[src/rtl/wb_arbiter_pkg.sv]
// Shared Wishbone widths and arbiter state encoding for the round-robin arbiter.
package wb_arbiter_pkg;
  localparam int ADR_W = 32;
  localparam int DAT_W = 32;
  localparam int SEL_W = 4;

  typedef enum logic {
    ST_IDLE    = 1'b0,
    ST_GRANTED = 1'b1
  } arb_state_e;
endpackage

[src/rtl/wb_arbiter_rr_priority_picker.sv]
// Combinational round-robin picker: first requester searching upward from last+1.
module rr_priority_picker #(
  parameter int N  = 2,
  parameter int LW = 1
) (
  input  logic [N-1:0]  i_req,
  input  logic [LW-1:0] i_last,
  output logic [N-1:0]  o_gnt
);
  logic          w_found;
  logic [LW-1:0] w_idx;

  always_comb begin
    o_gnt   = '0;
    w_found = 1'b0;
    w_idx   = '0;
    // i runs 1..N so the last winner is checked last, giving it lowest priority
    for (int i = 1; i <= N; i++) begin
      w_idx = LW'((int'(i_last) + i) % N);
      if (!w_found && i_req[w_idx]) begin
        o_gnt[w_idx] = 1'b1;
        w_found      = 1'b1;
      end
    end
  end
endmodule

[src/rtl/wb_arbiter.sv]
// Round-robin Wishbone B4 classic arbiter with bus-timeout watchdog.
module wb_arbiter
  import wb_arbiter_pkg::*;
#(
  parameter int NUM_MASTERS    = 2,
  parameter int TIMEOUT_CYCLES = 255
) (
  input  logic                         clk_i,
  input  logic                         rst_i,
  input  logic [NUM_MASTERS-1:0]       m_cyc_i,
  input  logic [NUM_MASTERS-1:0]       m_stb_i,
  input  logic [NUM_MASTERS-1:0]       m_we_i,
  input  logic [ADR_W*NUM_MASTERS-1:0] m_adr_i,
  input  logic [DAT_W*NUM_MASTERS-1:0] m_dat_i,
  input  logic [SEL_W*NUM_MASTERS-1:0] m_sel_i,
  output logic [DAT_W-1:0]             m_dat_o,
  output logic [NUM_MASTERS-1:0]       m_ack_o,
  output logic [NUM_MASTERS-1:0]       m_err_o,
  output logic [NUM_MASTERS-1:0]       m_rty_o,
  output logic                         s_cyc_o,
  output logic                         s_stb_o,
  output logic                         s_we_o,
  output logic [ADR_W-1:0]             s_adr_o,
  output logic [DAT_W-1:0]             s_dat_o,
  output logic [SEL_W-1:0]             s_sel_o,
  input  logic [DAT_W-1:0]             s_dat_i,
  input  logic                         s_ack_i,
  input  logic                         s_err_i,
  input  logic                         s_rty_i,
  output logic [NUM_MASTERS-1:0]       gnt_o
);
  localparam int LW = (NUM_MASTERS > 1) ? $clog2(NUM_MASTERS) : 1;
  localparam int CW = (TIMEOUT_CYCLES > 0) ? $clog2(TIMEOUT_CYCLES + 1) : 1;
  localparam logic [CW-1:0] TO_MAX = CW'(TIMEOUT_CYCLES);

  arb_state_e             r_state, w_state_nxt;
  logic [NUM_MASTERS-1:0] r_gnt, w_pick, w_gv;
  logic [LW-1:0]          r_last, w_pick_idx;
  logic [CW-1:0]          r_cnt;
  logic                   w_own_cyc, w_to, w_cyc, w_stb;

  rr_priority_picker #(.N(NUM_MASTERS), .LW(LW)) u_picker (
    .i_req  (m_cyc_i),
    .i_last (r_last),
    .o_gnt  (w_pick)
  );

  always_comb begin
    w_pick_idx = '0;
    for (int k = 0; k < NUM_MASTERS; k++)
      if (w_pick[k]) w_pick_idx = LW'(k);
  end

  assign w_own_cyc = |(m_cyc_i & r_gnt);
  assign w_gv      = (r_state == ST_GRANTED) ? r_gnt : '0;
  // Counter reads TO_MAX in the cycle after the last stalled cycle: that cycle is the abort.
  assign w_to      = (TIMEOUT_CYCLES != 0) && (r_state == ST_GRANTED) && (r_cnt == TO_MAX);

  always_ff @(posedge clk_i) begin
    if (rst_i) r_state <= ST_IDLE;
    else       r_state <= w_state_nxt;
  end

  always_comb begin
    w_state_nxt = r_state;
    case (r_state)
      ST_IDLE:    if (|m_cyc_i)   w_state_nxt = ST_GRANTED;
      ST_GRANTED: if (!w_own_cyc) w_state_nxt = ST_IDLE;
      default:                    w_state_nxt = ST_IDLE;
    endcase
  end

  always_ff @(posedge clk_i) begin
    if (rst_i) begin
      r_gnt  <= '0;
      r_last <= LW'(NUM_MASTERS - 1);
    end else if (r_state == ST_IDLE && |m_cyc_i) begin
      r_gnt  <= w_pick;
      r_last <= w_pick_idx;
    end else if (r_state == ST_GRANTED && !w_own_cyc) begin
      r_gnt  <= '0;
    end
  end

  always_ff @(posedge clk_i) begin
    if (rst_i || TIMEOUT_CYCLES == 0 || r_state != ST_GRANTED || !s_stb_o ||
        s_ack_i || s_err_i || s_rty_i)
      r_cnt <= '0;
    else
      r_cnt <= r_cnt + CW'(1);
  end

  always_comb begin
    w_cyc   = 1'b0;
    w_stb   = 1'b0;
    s_we_o  = 1'b0;
    s_adr_o = '0;
    s_dat_o = '0;
    s_sel_o = '0;
    for (int k = 0; k < NUM_MASTERS; k++) begin
      if (w_gv[k]) begin
        w_cyc   = m_cyc_i[k];
        w_stb   = m_stb_i[k];
        s_we_o  = m_we_i[k];
        s_adr_o = m_adr_i[k*ADR_W +: ADR_W];
        s_dat_o = m_dat_i[k*DAT_W +: DAT_W];
        s_sel_o = m_sel_i[k*SEL_W +: SEL_W];
      end
    end
  end

  assign s_cyc_o = w_cyc & ~w_to;
  assign s_stb_o = w_stb & ~w_to;
  assign m_dat_o = s_dat_i;
  assign m_ack_o = w_gv & {NUM_MASTERS{s_ack_i & ~w_to}};
  assign m_rty_o = w_gv & {NUM_MASTERS{s_rty_i & ~w_to}};
  assign m_err_o = w_gv & {NUM_MASTERS{s_err_i | w_to}};
  assign gnt_o   = r_gnt;
endmodule
[config.mk]
export PLATFORM = ihp-sg13g2
export DESIGN_NAME = wb_arbiter
export DESIGN_NICKNAME = d
export VERILOG_FILES = /design/src/rtl/wb_arbiter_pkg.sv /design/src/rtl/wb_arbiter_rr_priority_picker.sv /design/src/rtl/wb_arbiter.sv
export SDC_FILE = /design/constraint.sdc
export NUM_CORES = 1
export LEC_CHECK = 0
export BUFFER_PORTS_ARGS = -buffer_cell sg13g2_buf_2
export CAP_MARGIN = 20
export CORE_ASPECT_RATIO = 1.75
export CORE_MARGIN = 22
export CORE_UTILIZATION = 30
export CTS_CLUSTER_SIZE = 8
export DETAILED_ROUTE_END_ITERATION = 8
export GPL_TIMING_DRIVEN = 0
export PLACE_DENSITY = 0.77
export SYNTH_ARGS = -nofsm -noshare
export SYNTH_HDL_FRONTEND = slang
export SYNTH_SLANG_ARGS = --single-unit
export TNS_END_PERCENT = 100
[constraint.sdc]
create_clock -name clk_i -period 2.6 [get_ports clk_i]
set_input_delay 0.13 -clock clk_i [delete_from_list [all_inputs] [get_ports clk_i]]
set_output_delay 0.13 -clock clk_i [all_outputs]
set_load 0.05 [all_outputs]
==> reports/results.md, run 1 <==
- **leakage power** 264 nW
- **tapcell count** 0
- **total Metal3 wirelength after detailed routing** 7950 um
- **result of the run** finished, final reports clean
- **synthesized cell area** 2730 um2
- **largest fanout on the critical path** 8
- **num rows** 33
- **Detail Route Antenna Nets** 0
- **CTS root buffer** sg13g2_buf_4
- **clock tree from TritonCTS** done
- **startpoint of the worst setup timing path** gnt_o[1]
- **wire per inst** 29.2 um
- **final setup violation count** 0
- **count of buffers from port buffering** 257
- **logic depth of the worst setup path including buffers** 11
- **maximum count of clock buffers along a single path** 2
- **routability cong.** 0.701
- **Yosys Warn Count** 1
- **clk slew on worst S/H paths** 0.05 ns
- **max-cap violations** 0
- **synthesized netlist cell count** 267
- **Total Neg Setup Slack** 0 ns
- **# hold bufs at CTS** 0
- **number of antenna diodes** 0
- **Gate power share** 48.5%
- **most used flip-flop cell after synthesis** sg13g2_dfrbpq_1
- **RSZ-0062 raised after global routing** false
- **Post-CTS Repair Setup Buffers** 0
- **Die ar.** 19800 um2
- **Worst path slowest cell** sg13g2_buf_1
- **cell-internal power** 0.418 mW
- **ordered cell list for the critical path** buf_2 -> buf_1 -> nor2_1 -> buf_2 -> buf_4 -> buf_1 -> buf_2 -> buf_1 -> a22oi_1 -> inv_1 -> buf_2
- **Floorplan Core Area** 8980 um2
- **area added between synthesis and finish** 94.1%
- **CP Launch Type** flop
- **Overall Power** 0.662 mW
- **horizontal die dimension** 116 um
- **TritonRoute pass-1 iters** 4
- **post-DR vias/cell** 5.00
- **Max Fclk** 540 MHz
- **initial standard-cell utilization of the core** 30.4%
- **maximum number of pins on one net before global-route repair** 9
- **fraction of layout cells with a size suffix above 1** 49.6%
- **Tightest Hold Check Type** in2reg
- **number of synthesized register bits** 12
- **smallest hold slack** 0.101 ns
- **Final Core Density** 59.1%
- **proportion of total power due to net switching** 36.8%
- **number of max-fanout violations in the final report** 0
- **P_sw** 0.244 mW
- **wire length of the first global-routing pass** 21900 um
- **slew at the pin closest to its max-slew limit** 0.264 ns
- **FF-to-FF End** r_cnt[7]
- **Hold Violations, Final** 0
- **Hold Path Depth** 2
- **number of antenna violations at the first check in global routing** 0
- **mean post-synth cell area** 10.2 um2
- **R2R depth** 7
- **total of cells resized after clock tree synthesis** 0
- **clock latency on the worst-skew pair** 0.17 ns
- **endpoint of the most critical setup path** s_adr_o[30]
- **number of top-level pins** 290
- **routed length on Metal2** 7820 um
- **critical register-to-register path startpoint** gnt_o[1]
- **final clock period utilization by the worst path** 71.2%
- **total via count in the routed design** 2770
- **kind of cell with the highest combined delay on the critical path** buffers and inverters
- **final count of pins violating max slew** 0
- **H-tree depth** 1
- **number of clock sinks** 12
- **required time at the worst-slack endpoint** 2.47 ns
- **most used cell, CP** sg13g2_buf_2
- **worst ir drop on vdd** 2460 uV
- **y dimension of the die** 170 um
- **clock network fraction of total power** 12.7%
- **Critical Path End Type** primary output
- **clock buffer count from CTS** 3
- **portion of the post-synthesis area used by sequential elements** 21.5%
- **number of global-route vias before repair** 2599
- **overall routed net length** 16200 um
- **remaining design rule violation count** 0
- **headroom to the max-slew limit** 89.5%
- **slack of the worst reg-to-reg path** 1.54 ns
- **data arrival time at the worst-slack endpoint** 1.72 ns
- **amount of wire on Metal4 after detailed routing** 429 um
- **peak per-stage delay on the critical path** 0.20 ns
- **WS Path Type** reg2out
- **combined buffer and inverter count along the critical path** 9
- **Detail Placement HPWL** 15000 um
- **part of the total power dissipated in sequential elements** 38.8%
- **aggregate global routing overflow** 0
- **Distinct cells, synth** 24
- **final net count** 735
- **worst clock skew** 0.00375 ns
- **gr usage total** 10.8%
- **time the final worst path needs with I/O delays and setup** 1.85 ns
- **violation count after the first detailed-route iteration** 161
- **Power Dens Cells** 125 nW/um2
## flip-flops by register name (all words and copies together), names as in the netlist
| name | cells |
|---|---|
| r_cnt | 8 |
| gnt_o | 2 |
| r_last | 1 |
| r_state | 1 |
## final cells by class
| cell class | instances | area (um2) |
|---|---|---|
| fill | 533 | 3680 |
| timing repair buffer | 273 | 2450 |
| multi-input combinational | 128 | 1330 |
| sequential | 12 | 588 |
| inverter | 75 | 408 |
| buffer | 51 | 399 |
| tie | 12 | 87.1 |
| clock buffer | 3 | 43.5 |
## power by group through the flow
stage                     combinational, mW  clock (mW)  sequential [mW]
final                                 0.321      0.0842            0.257
after global routing                  0.337      0.0898            0.257
after CTS                             0.320      0.0847            0.257
after detailed placement              0.319           0            0.260
after global placement                0.311           0            0.260
after floorplan                       0.170           0            0.263
## cell families after synthesis
kind of cell	count (synthesis)	synth area share, %
flip-flops	12	21.5
XOR/XNOR	7	3.72
buffers and inverters	126	29.6
AND/OR/NAND/NOR	40	13.3
other	1	0.266
AO/OA/AOI/OAI	81	31.6
## worst min-delay path by stage
stage	startpoint	end
3_5_place_dp	rst_i	r_state
4_1_cts	rst_i	r_state
5_1_grt	rst_i	r_state
2_1_floorplan	rst_i	gnt_o[1]
3_3_place_gp	rst_i	r_state
6_report	rst_i	r_state
## per-stage QoR
step	worst slack (ns)	instance area, um2	std cells
after global placement	1.31	5140	535
after CTS	0.708	5300	554
final	0.749	5300	554
after detailed placement	0.913	5260	551
after global routing	0.584	5300	554
after floorplan	1.38	2810	278
## synth_stat cells, drive strengths merged (3+ instances only)
master,n,area share (%)
a21oi,7,2.3
a22oi,69,27
and3,4,1.9
buf,51,15
dfrbpq,12,22
inv,75,15
nand2,11,3.1
nand3,5,1.7
nor2,11,2.9
nor3,3,1.3
o21ai,4,1.3
xnor2,5,2.7
## worst register-to-register path, stage delays in order, from the launching register on
cell,delay (ns)
sg13g2_dfrbpq_1,0.19
sg13g2_buf_2,0.08
sg13g2_buf_1,0.16
sg13g2_nand2_1,0.08
sg13g2_o21ai_1,0.07
sg13g2_nand3_1,0.10
sg13g2_buf_1,0.15
sg13g2_nor2_1,0.09
## cell usage in the layout, fill, tap and decap left out
cell | netlist | routed
sg13g2_o21ai_1 | 4 | 4
sg13g2_a21oi_1 | 7 | 7
sg13g2_nor2_1 | 11 | 11
sg13g2_buf_2 | 12 | 269
sg13g2_a221oi_1 | 1 | 1
sg13g2_a22oi_1 | 69 | 69
sg13g2_nor3_1 | 2 | 2
sg13g2_nor4_1 | 1 | 1
sg13g2_and2_1 | 1 | 1
sg13g2_xor2_1 | 2 | 2
sg13g2_and3_1 | 4 | 4
sg13g2_nand2b_1 | 1 | 1
sg13g2_dfrbpq_1 | 12 | 12
sg13g2_nand2_1 | 10 | 10
sg13g2_nand2_2 | 1 | 1
sg13g2_buf_1 | 38 | 54
sg13g2_inv_1 | 75 | 75
sg13g2_nor3_2 | 1 | 1
sg13g2_buf_4 | 1 | 4
sg13g2_and4_1 | 2 | 2
sg13g2_tiehi | 1 | 12
sg13g2_nand4_1 | 1 | 1
sg13g2_xnor2_1 | 5 | 5
sg13g2_nand3_1 | 5 | 5
## layer usage
metal	part of all wire (%)	up-vias	track usage (%)
Metal4	2.6	2	0.321
Metal1	-	1428	-
Metal2	48	1266	25.7
Metal3	49	74	18.0
Metal5	0.012	-	0
(Power assumes the default switching activity.)
==> run 2, diff against run 1 <==
ABC_AREA = 1   (was default)
PLACE_DENSITY = 0.76   (was 0.77)
clock period = 1.6 ns   (was 2.6 ns; I/O delays follow)
==> run 2 against run 1 <==
Against the previous run: global-route usage fell by 0.51 points; setup slack lost 0.62 ns; critical endpoint is now s_adr_o[24]; power rose by 62%; highest routed layer is now Metal4; final area is 6.7% higher; clock power increased by 56%; sequential power increased by 63%.
==> reports/results.md, run 2 <==
- **Die ar.** 21200 um2, was 19800 um2
- **WS Path Type** reg2out, unchanged
- **final design instance area without fill** 5660 um2, was 5300 um2
- **fraction of post-synthesis cell area in the top cell type by area** 21.3%, was 27.4%
- **Critical Path End Type** primary output, unchanged
- **number of top-level pins** 290, unchanged
- **gr usage total** 10.3%, was 10.8%
- **leakage power** 286 nW, was 264 nW
- **Tightest Hold Check Type** in2reg, unchanged
- **aggregate global routing overflow** 0, unchanged
- **final clock period utilization by the worst path** 91.8%
- **Hold Path Depth** 2, unchanged
- **total Metal3 wirelength after detailed routing** 7460 um, was 7950 um
- **amount of wire on Metal4 after detailed routing** 516 um, was 429 um
- **final setup violation count** 0, unchanged
- **top cells by area, synth** sg13g2_o21ai_1, sg13g2_dfrbpq_1, sg13g2_nand2_1, sg13g2_inv_1, sg13g2_buf_1, was sg13g2_a22oi_1, sg13g2_dfrbpq_1, sg13g2_inv_1, sg13g2_buf_1, sg13g2_buf_2
- **routed length on Metal2** 8960 um, was 7820 um
- **synthesized netlist cell count** 332, was 267
- **most repeated cell in the gate-level netlist after synthesis** sg13g2_inv_1, unchanged
- **final count of pins violating max slew** 0, unchanged
- **required time at the worst-slack endpoint** 1.52 ns, was 2.47 ns
- **clock latency on the worst-skew pair** 0.17 ns, about the same
- **largest fanout on the critical path** 8, unchanged
- **most common library cell in the layout ignoring fill and taps** sg13g2_buf_2, unchanged
- **number of placed instances, taps included** 615, was 551
- **Filler Cell Count** 604, was 533
- **number of max-fanout violations in the final report** 0, unchanged
- **Final WS setup** 0.131 ns, was 0.749 ns
- **final net count** 801, was 735
- **launch point of the worst hold path** rst_i, unchanged
- **maximum number of pins on one net before global-route repair** 9, unchanged
- **RSZ-0062 raised after global routing** false, unchanged
- **slack of the worst reg-to-reg path** 0.42 ns, was 1.54 ns
- **Max Fclk** 681 MHz
- **combined buffer and inverter count along the critical path** 6, was 9
- **ordered cell list for the critical path** nand2_2 -> nor2_1 -> buf_4 -> buf_2 -> buf_4 -> buf_2 -> buf_4 -> nand2_1 -> o21ai_1 -> buf_4, was buf_2 -> buf_1 -> nor2_1 -> buf_2 -> buf_4 -> buf_1 -> buf_2 -> buf_1 -> a22oi_1 -> inv_1 -> buf_2
- **commonest cells after routing, fill and taps aside** sg13g2_buf_2, sg13g2_inv_1, sg13g2_nand2_1, sg13g2_o21ai_1, sg13g2_buf_1, was sg13g2_buf_2, sg13g2_inv_1, sg13g2_a22oi_1, sg13g2_buf_1
- **smallest hold slack** 0.0626 ns, was 0.101 ns
- **worst min-delay path endpoint** gnt_o[1], was r_state
- **overall routed net length** 16900 um, was 16200 um
- **wire per inst** 27.3 um, was 29.2 um
- **post-DR vias/cell** 4.59, was 5.00
- **violation count after the first detailed-route iteration** 177, was 161
- **largest area contributor in the synthesized netlist** sg13g2_o21ai_1, was sg13g2_a22oi_1
- **logic depth of the worst setup path including buffers** 10, was 11
- **register with the highest flop count** r_cnt, unchanged
- **Yosys Warn Count** 1, unchanged
- **most used cell, CP** sg13g2_buf_4, was sg13g2_buf_2
- **Floorplan Core Area** 9690 um2, was 8980 um2
- **routability cong.** 0.674, was 0.701
- **number of synthesized register bits** 12, unchanged
- **Area after DPL** 5540 um2, was 5260 um2
- **portion of the post-synthesis area used by sequential elements** 19.4%, was 21.5%
- **Worst path slowest cell** sg13g2_dfrbpq_2, was sg13g2_buf_1
- **maximum count of clock buffers along a single path** 2, unchanged
- **Synth top cells by count** sg13g2_inv_1, sg13g2_nand2_1, sg13g2_o21ai_1, was sg13g2_inv_1, sg13g2_a22oi_1, sg13g2_buf_1
- **clock tree from TritonCTS** done, unchanged
- **slew at the pin closest to its max-slew limit** 0.219 ns, was 0.264 ns
- **most used flip-flop cell after synthesis** sg13g2_dfrbpq_1, unchanged
- **kind of cell with the highest combined delay on the critical path** buffers and inverters, unchanged
- **mean post-synth cell area** 9.11 um2, was 10.2 um2
- **area added between synthesis and finish** 87.0%, was 94.1%
- **number of flip-flops in the largest register** 8, unchanged
- **horizontal die dimension** 120 um, was 116 um
- **y dimension of the die** 177 um, was 170 um
- **number of antenna diodes** 0, unchanged
- **result of the run** finished, final reports clean, unchanged
- **max-cap violations** 0, unchanged
- **number of antenna violations at the first check in global routing** 0, unchanged
- **Power Dens Cells** 189 nW/um2, was 125 nW/um2
- **CP Launch Type** flop, unchanged
- **clock buffer count from CTS** 3, unchanged
- **Detail Route Antenna Nets** 0, unchanged
- **# hold bufs at CTS** 0, unchanged
- **worst clock skew** 0.00228 ns, was 0.00375 ns
- **wire length of the first global-routing pass** 22700 um, was 21900 um
- **FF-to-FF End** r_cnt[1], was r_cnt[7]
- **TritonRoute pass-1 iters** 4, unchanged
- **data arrival time at the worst-slack endpoint** 1.39 ns, was 1.72 ns
- **peak per-stage delay on the critical path** 0.22 ns, was 0.20 ns
- **count of buffers from port buffering** 257, unchanged
- **CTS root buffer** sg13g2_buf_4, unchanged
- **Distinct cells, synth** 24, unchanged
- **initial standard-cell utilization of the core** 31.2%, was 30.4%
- **clk slew on worst S/H paths** 0.04 ns, was 0.05 ns
- **tapcell count** 0, unchanged
- **time the final worst path needs with I/O delays and setup** 1.47 ns
- **fraction of layout cells with a size suffix above 1** 44.2%, was 49.6%
- **number of global-route vias before repair** 2682, was 2599
- **headroom to the max-slew limit** 91.3%, was 89.5%
- **final cell count without fillers** 620, was 554
- **Hold Violations, Final** 0, unchanged
- **R2R depth** 8, was 7
- **synthesized cell area** 3020 um2, was 2730 um2
- **H-tree depth** 1, unchanged
- **number of clock sinks** 12, unchanged
- **remaining design rule violation count** 0, unchanged
- **DP Worst Slack** -0.0823 ns, was 0.913 ns
- **num rows** 34, was 33
- **total via count in the routed design** 2845, was 2770
- **critical register-to-register path startpoint** r_cnt[0], was gnt_o[1]
- **worst ir drop on vdd** 2990 uV, was 2460 uV
- **Detail Placement HPWL** 15700 um, was 15000 um
- **Overall Power** 1.07 mW, was 0.662 mW
-- run 2: metal layers --
| metal | part of all wire (%) | vias to the layer above | GRT usage (%) |
|---|---|---|---|
| Metal3 | 44 | 68 | 15.2 |
| Metal2 | 53 | 1237 | 27.1 |
| Metal4 | 3.0 | 0 | 0.135 |
| Metal5 | 0 | - | 0 |
| Metal1 | - | 1540 | - |
-- run 2: power breakdown --
group,switching (mW),internal [mW]
Clock,0.0615,0.0690
Sequential,0.00539,0.414
Combinational,0.326,0.195
-- run 2: repair_timing --
action | CTS | global route
setup endpoints to repair | 10 | 18
pin swaps | 0 | 2
setup buffers | 0 | 2
resized for setup | 8 | 7
endpoints found under the hold margin | 0 | 0
-- run 2: cell families after synthesis --
logic type,synth area share (%)
buf+inv,26.5
compound gates,24.0
simple gates,27.4
xor+xnor,2.40
other cells,0.240
flops,19.4
-- run 2: layout make-up --
type | instances | area, um2 | share of cell area [%]
Timing Repair Buffer | 274 | 2490 | 44.1
Sequential cell | 12 | 591 | 10.5
Clock buffer | 3 | 43.5 | 0.770
Inverter | 80 | 437 | 7.73
Buffer | 49 | 374 | 6.61
Multi-Input combinational cell | 190 | 1630 | 28.8
Tie cell | 12 | 87.1 | 1.54
-- run 2: worst max path at each step --
| stage | start | endpoint | slack (ns) |
|---|---|---|---|
| floorplan | gnt_o[1] | m_ack_o[1] | 0.30 |
| global placement | r_state | s_adr_o[24] | 0.17 |
| detailed placement | r_state | s_adr_o[22] | -0.08 |
| CTS | r_state | s_adr_o[24] | 0.01 |
| global route | r_state | s_adr_o[24] | 0.008 |
| finish | r_state | s_adr_o[24] | 0.13 |
-- run 2: metrics by stage --
stage          TNS [ns]  util (%)
2_1_floorplan         0         -
3_3_place_gp          0      56.1
3_5_place_dp     -0.523      57.2
4_1_cts               0      58.0
5_1_grt               0      58.4
6_report              0      58.4
==> run 3, diff against run 2 <==
ABC_AREA = 0   (was 1)
CORE_UTILIZATION = 28   (was 30)
PLACE_DENSITY = 0.75   (was 0.76)
==> run 3 against run 2 <==
Against the previous run: critical path depth grew 1; maximum frequency down 1.7%; utilization shrank 2.4 points.
==> reports/results.md, run 3 (synthesis results as in run 1) <==
- **amount of wire on Metal4 after detailed routing** 465 um, was 516 um
- **violation count after the first detailed-route iteration** 146, was 177
- **clock tree from TritonCTS** done, unchanged
- **number of flip-flops in the largest register** 8, unchanged
- **maximum count of clock buffers along a single path** 2, unchanged
- **post-DR vias/cell** 4.86, was 4.59
- **routability cong.** 0.633, was 0.674
- **Total Neg Setup Slack** 0 ns, unchanged
- **Die ar.** 20700 um2, was 21200 um2
- **commonest cells after routing, fill and taps aside** sg13g2_buf_2, sg13g2_inv_1, sg13g2_a22oi_1, sg13g2_buf_1, sg13g2_tiehi, was sg13g2_buf_2, sg13g2_inv_1, sg13g2_nand2_1, sg13g2_o21ai_1, sg13g2_buf_1
- **CTS root buffer** sg13g2_buf_4, unchanged
- **headroom to the max-slew limit** 89.9%, was 91.3%
- **part of the total power dissipated in sequential elements** 38.8%, was 39.2%
- **time the final worst path needs with I/O delays and setup** 1.49 ns, was 1.47 ns
- **Filler Cell Count** 593, was 604
- **horizontal die dimension** 119 um, was 120 um
- **launch point of the worst hold path** rst_i, unchanged
- **P_sw** 0.392 mW, was 0.393 mW
- **Critical Path End Type** primary output, unchanged
- **clock latency on the worst-skew pair** 0.17 ns, about the same
- **number of max-fanout violations in the final report** 0, unchanged
- **TritonRoute pass-1 iters** 4, unchanged
- **Power Dens Cells** 201 nW/um2, was 189 nW/um2
- **number of placed instances, taps included** 551, was 615
- **wire length of the first global-routing pass** 21800 um, was 22700 um
- **startpoint of the worst setup timing path** gnt_o[1], was r_state
- **final clock period utilization by the worst path** 93.4%, was 91.8%
- **clk slew on worst S/H paths** 0.05 ns, was 0.04 ns
- **register with the highest flop count** r_cnt, unchanged
- **clock network fraction of total power** 12.4%, was 12.2%
- **cell-internal power** 0.685 mW, was 0.677 mW
- **count of buffers from port buffering** 257, unchanged
- **final cell count without fillers** 554, was 620
- **H-tree depth** 1, unchanged
- **CP Launch Type** flop, unchanged
- **# hold bufs at CTS** 0, unchanged
- **Hold Violations, Final** 0, unchanged
- **Hold Path Depth** 2, unchanged
- **aggregate global routing overflow** 0, unchanged
- **total Metal3 wirelength after detailed routing** 7540 um, was 7460 um
- **final net count** 735, was 801
- **worst min-delay path endpoint** r_state, was gnt_o[1]
- **wire per inst** 28.7 um, was 27.3 um
- **max-cap violations** 0, unchanged
- **number of clock sinks** 12, unchanged
- **tapcell count** 0, unchanged
- **Gate power share** 48.8%, was 48.6%
- **number of antenna diodes** 0, unchanged
- **gr usage total** 9.90%, was 10.3%
- **data arrival time at the worst-slack endpoint** 1.41 ns, was 1.39 ns
- **Floorplan Core Area** 9560 um2, was 9690 um2
- **num rows** 34, unchanged
- **most common library cell in the layout ignoring fill and taps** sg13g2_buf_2, unchanged
- **slack of the worst reg-to-reg path** 0.60 ns, was 0.42 ns
- **remaining design rule violation count** 0, unchanged
- **worst clock skew** 0.00449 ns, was 0.00228 ns
- **leakage power** 296 nW, was 286 nW
- **worst ir drop on vdd** 2420 uV, was 2990 uV
- **area added between synthesis and finish** 96.1%, was 87.0%
- **Detail Route Antenna Nets** 0, unchanged
- **final setup violation count** 0, unchanged
- **proportion of total power due to net switching** 36.4%, was 36.7%
- **y dimension of the die** 175 um, was 177 um
- **number of antenna violations at the first check in global routing** 0, unchanged
- **clock buffer count from CTS** 3, unchanged
- **required time at the worst-slack endpoint** 1.52 ns, about the same
- **Tightest Hold Check Type** in2reg, unchanged
- **Detail Placement HPWL** 14700 um, was 15700 um
- **initial standard-cell utilization of the core** 28.6%, was 31.2%
- **Max Fclk** 669 MHz, was 681 MHz
- **number of global-route vias before repair** 2622, was 2682
- **critical register-to-register path startpoint** gnt_o[1], was r_cnt[0]
- **R2R depth** 6, was 8
- **FF-to-FF End** r_cnt[5], was r_cnt[1]
- **fraction of layout cells with a size suffix above 1** 51.3%, was 44.2%
- **final count of pins violating max slew** 0, unchanged
- **slew at the pin closest to its max-slew limit** 0.252 ns, was 0.219 ns
- **total via count in the routed design** 2694, was 2845
- **routed length on Metal2** 7910 um, was 8960 um
- **overall routed net length** 15900 um, was 16900 um
- **maximum number of pins on one net before global-route repair** 9, unchanged
- **WS Path Type** reg2out, unchanged
- **largest fanout on the critical path** 8, unchanged
- **RSZ-0062 raised after global routing** false, unchanged
- **result of the run** finished, final reports clean, unchanged
- **number of top-level pins** 290, unchanged
[run 3: cell count changes in the layout (fill, tap and decap cells not counted), sizes merged, moves of 5 or more]
cell   delta
a22oi    +67
nand2    -67
inv       -5
nor2      +6
nor2b    -11
o21ai    -67
[run 3: per-stage QoR]
| stage | setup WS, ns | power, mW | hold slack [ns] | util (%) | cell area [um2] |
|---|---|---|---|---|---|
| 6_report | 0.105 | 1.08 | 0.0581 | 56.0 | 5360 |
| 5_1_grt | 0.000982 | 1.13 | 0.0555 | 56.0 | 5360 |
| 4_1_cts | 0.000451 | 1.08 | 0.0516 | 55.6 | 5310 |
| 3_5_place_dp | 0.0802 | 0.942 | 0.240 | 55.0 | 5260 |
| 3_3_place_gp | 0.441 | 0.927 | 0.232 | 53.8 | 5140 |
| 2_1_floorplan | 0.434 | 0.703 | 0.133 | - | 2810 |
[run 3: how the worst max path moves through the flow]
| stage | endpoint | slack, ns |
|---|---|---|
| floorplan | s_adr_o[21] | 0.43 |
| global placement | m_ack_o[0] | 0.44 |
| detailed placement | s_adr_o[25] | 0.08 |
| CTS | s_adr_o[25] | 0.0005 |
| global route | s_adr_o[23] | 0.001 |
| finish | s_adr_o[23] | 0.11 |
[run 3: metal layers]
metal	part of all wire [%]	GRT usage (%)	up-vias
Metal3	47	15.8	68
Metal4	2.9	0	0
Metal2	50	24.9	1201
Metal1	-	-	1425
Metal5	0	0	-
[run 3: final cells by class]
class | instances | area (um2) | area share, %
buffer | 51 | 405 | 7.55
clock buffer | 3 | 43.5 | 0.813
inverter | 75 | 408 | 7.62
multi-input combinational | 128 | 1330 | 24.8
sequential | 12 | 590 | 11.0
tie | 12 | 87.1 | 1.63
timing repair buffer | 273 | 2490 | 46.6
[run 3: power by group through the flow]
stage               Combinational, mW  Clock [mW]  Sequential [mW]
floorplan                       0.276           0            0.427
global placement                0.505           0            0.422
detailed placement              0.520           0            0.422
CTS                             0.522       0.139            0.417
global route                    0.556       0.154            0.417
finish                          0.526       0.134            0.417
[run 3: timing repair]
item | in CTS | in global routing
setup endpoints to repair | 8 | 56
setup buffers | 0 | 0
gates resized for setup | 3 | 13
[run 3: worst max-delay path: stages, from the launching register on]
cell and delay [ns]:
sg13g2_dfrbpq_1 0.18, sg13g2_buf_2 0.08, sg13g2_buf_2 0.11, sg13g2_nor2_1 0.08
sg13g2_buf_4 0.12, sg13g2_buf_4 0.10, sg13g2_buf_4 0.11, sg13g2_buf_2 0.09
sg13g2_buf_4 0.11, sg13g2_a22oi_1 0.06, sg13g2_inv_1 0.04, sg13g2_buf_2 0.15
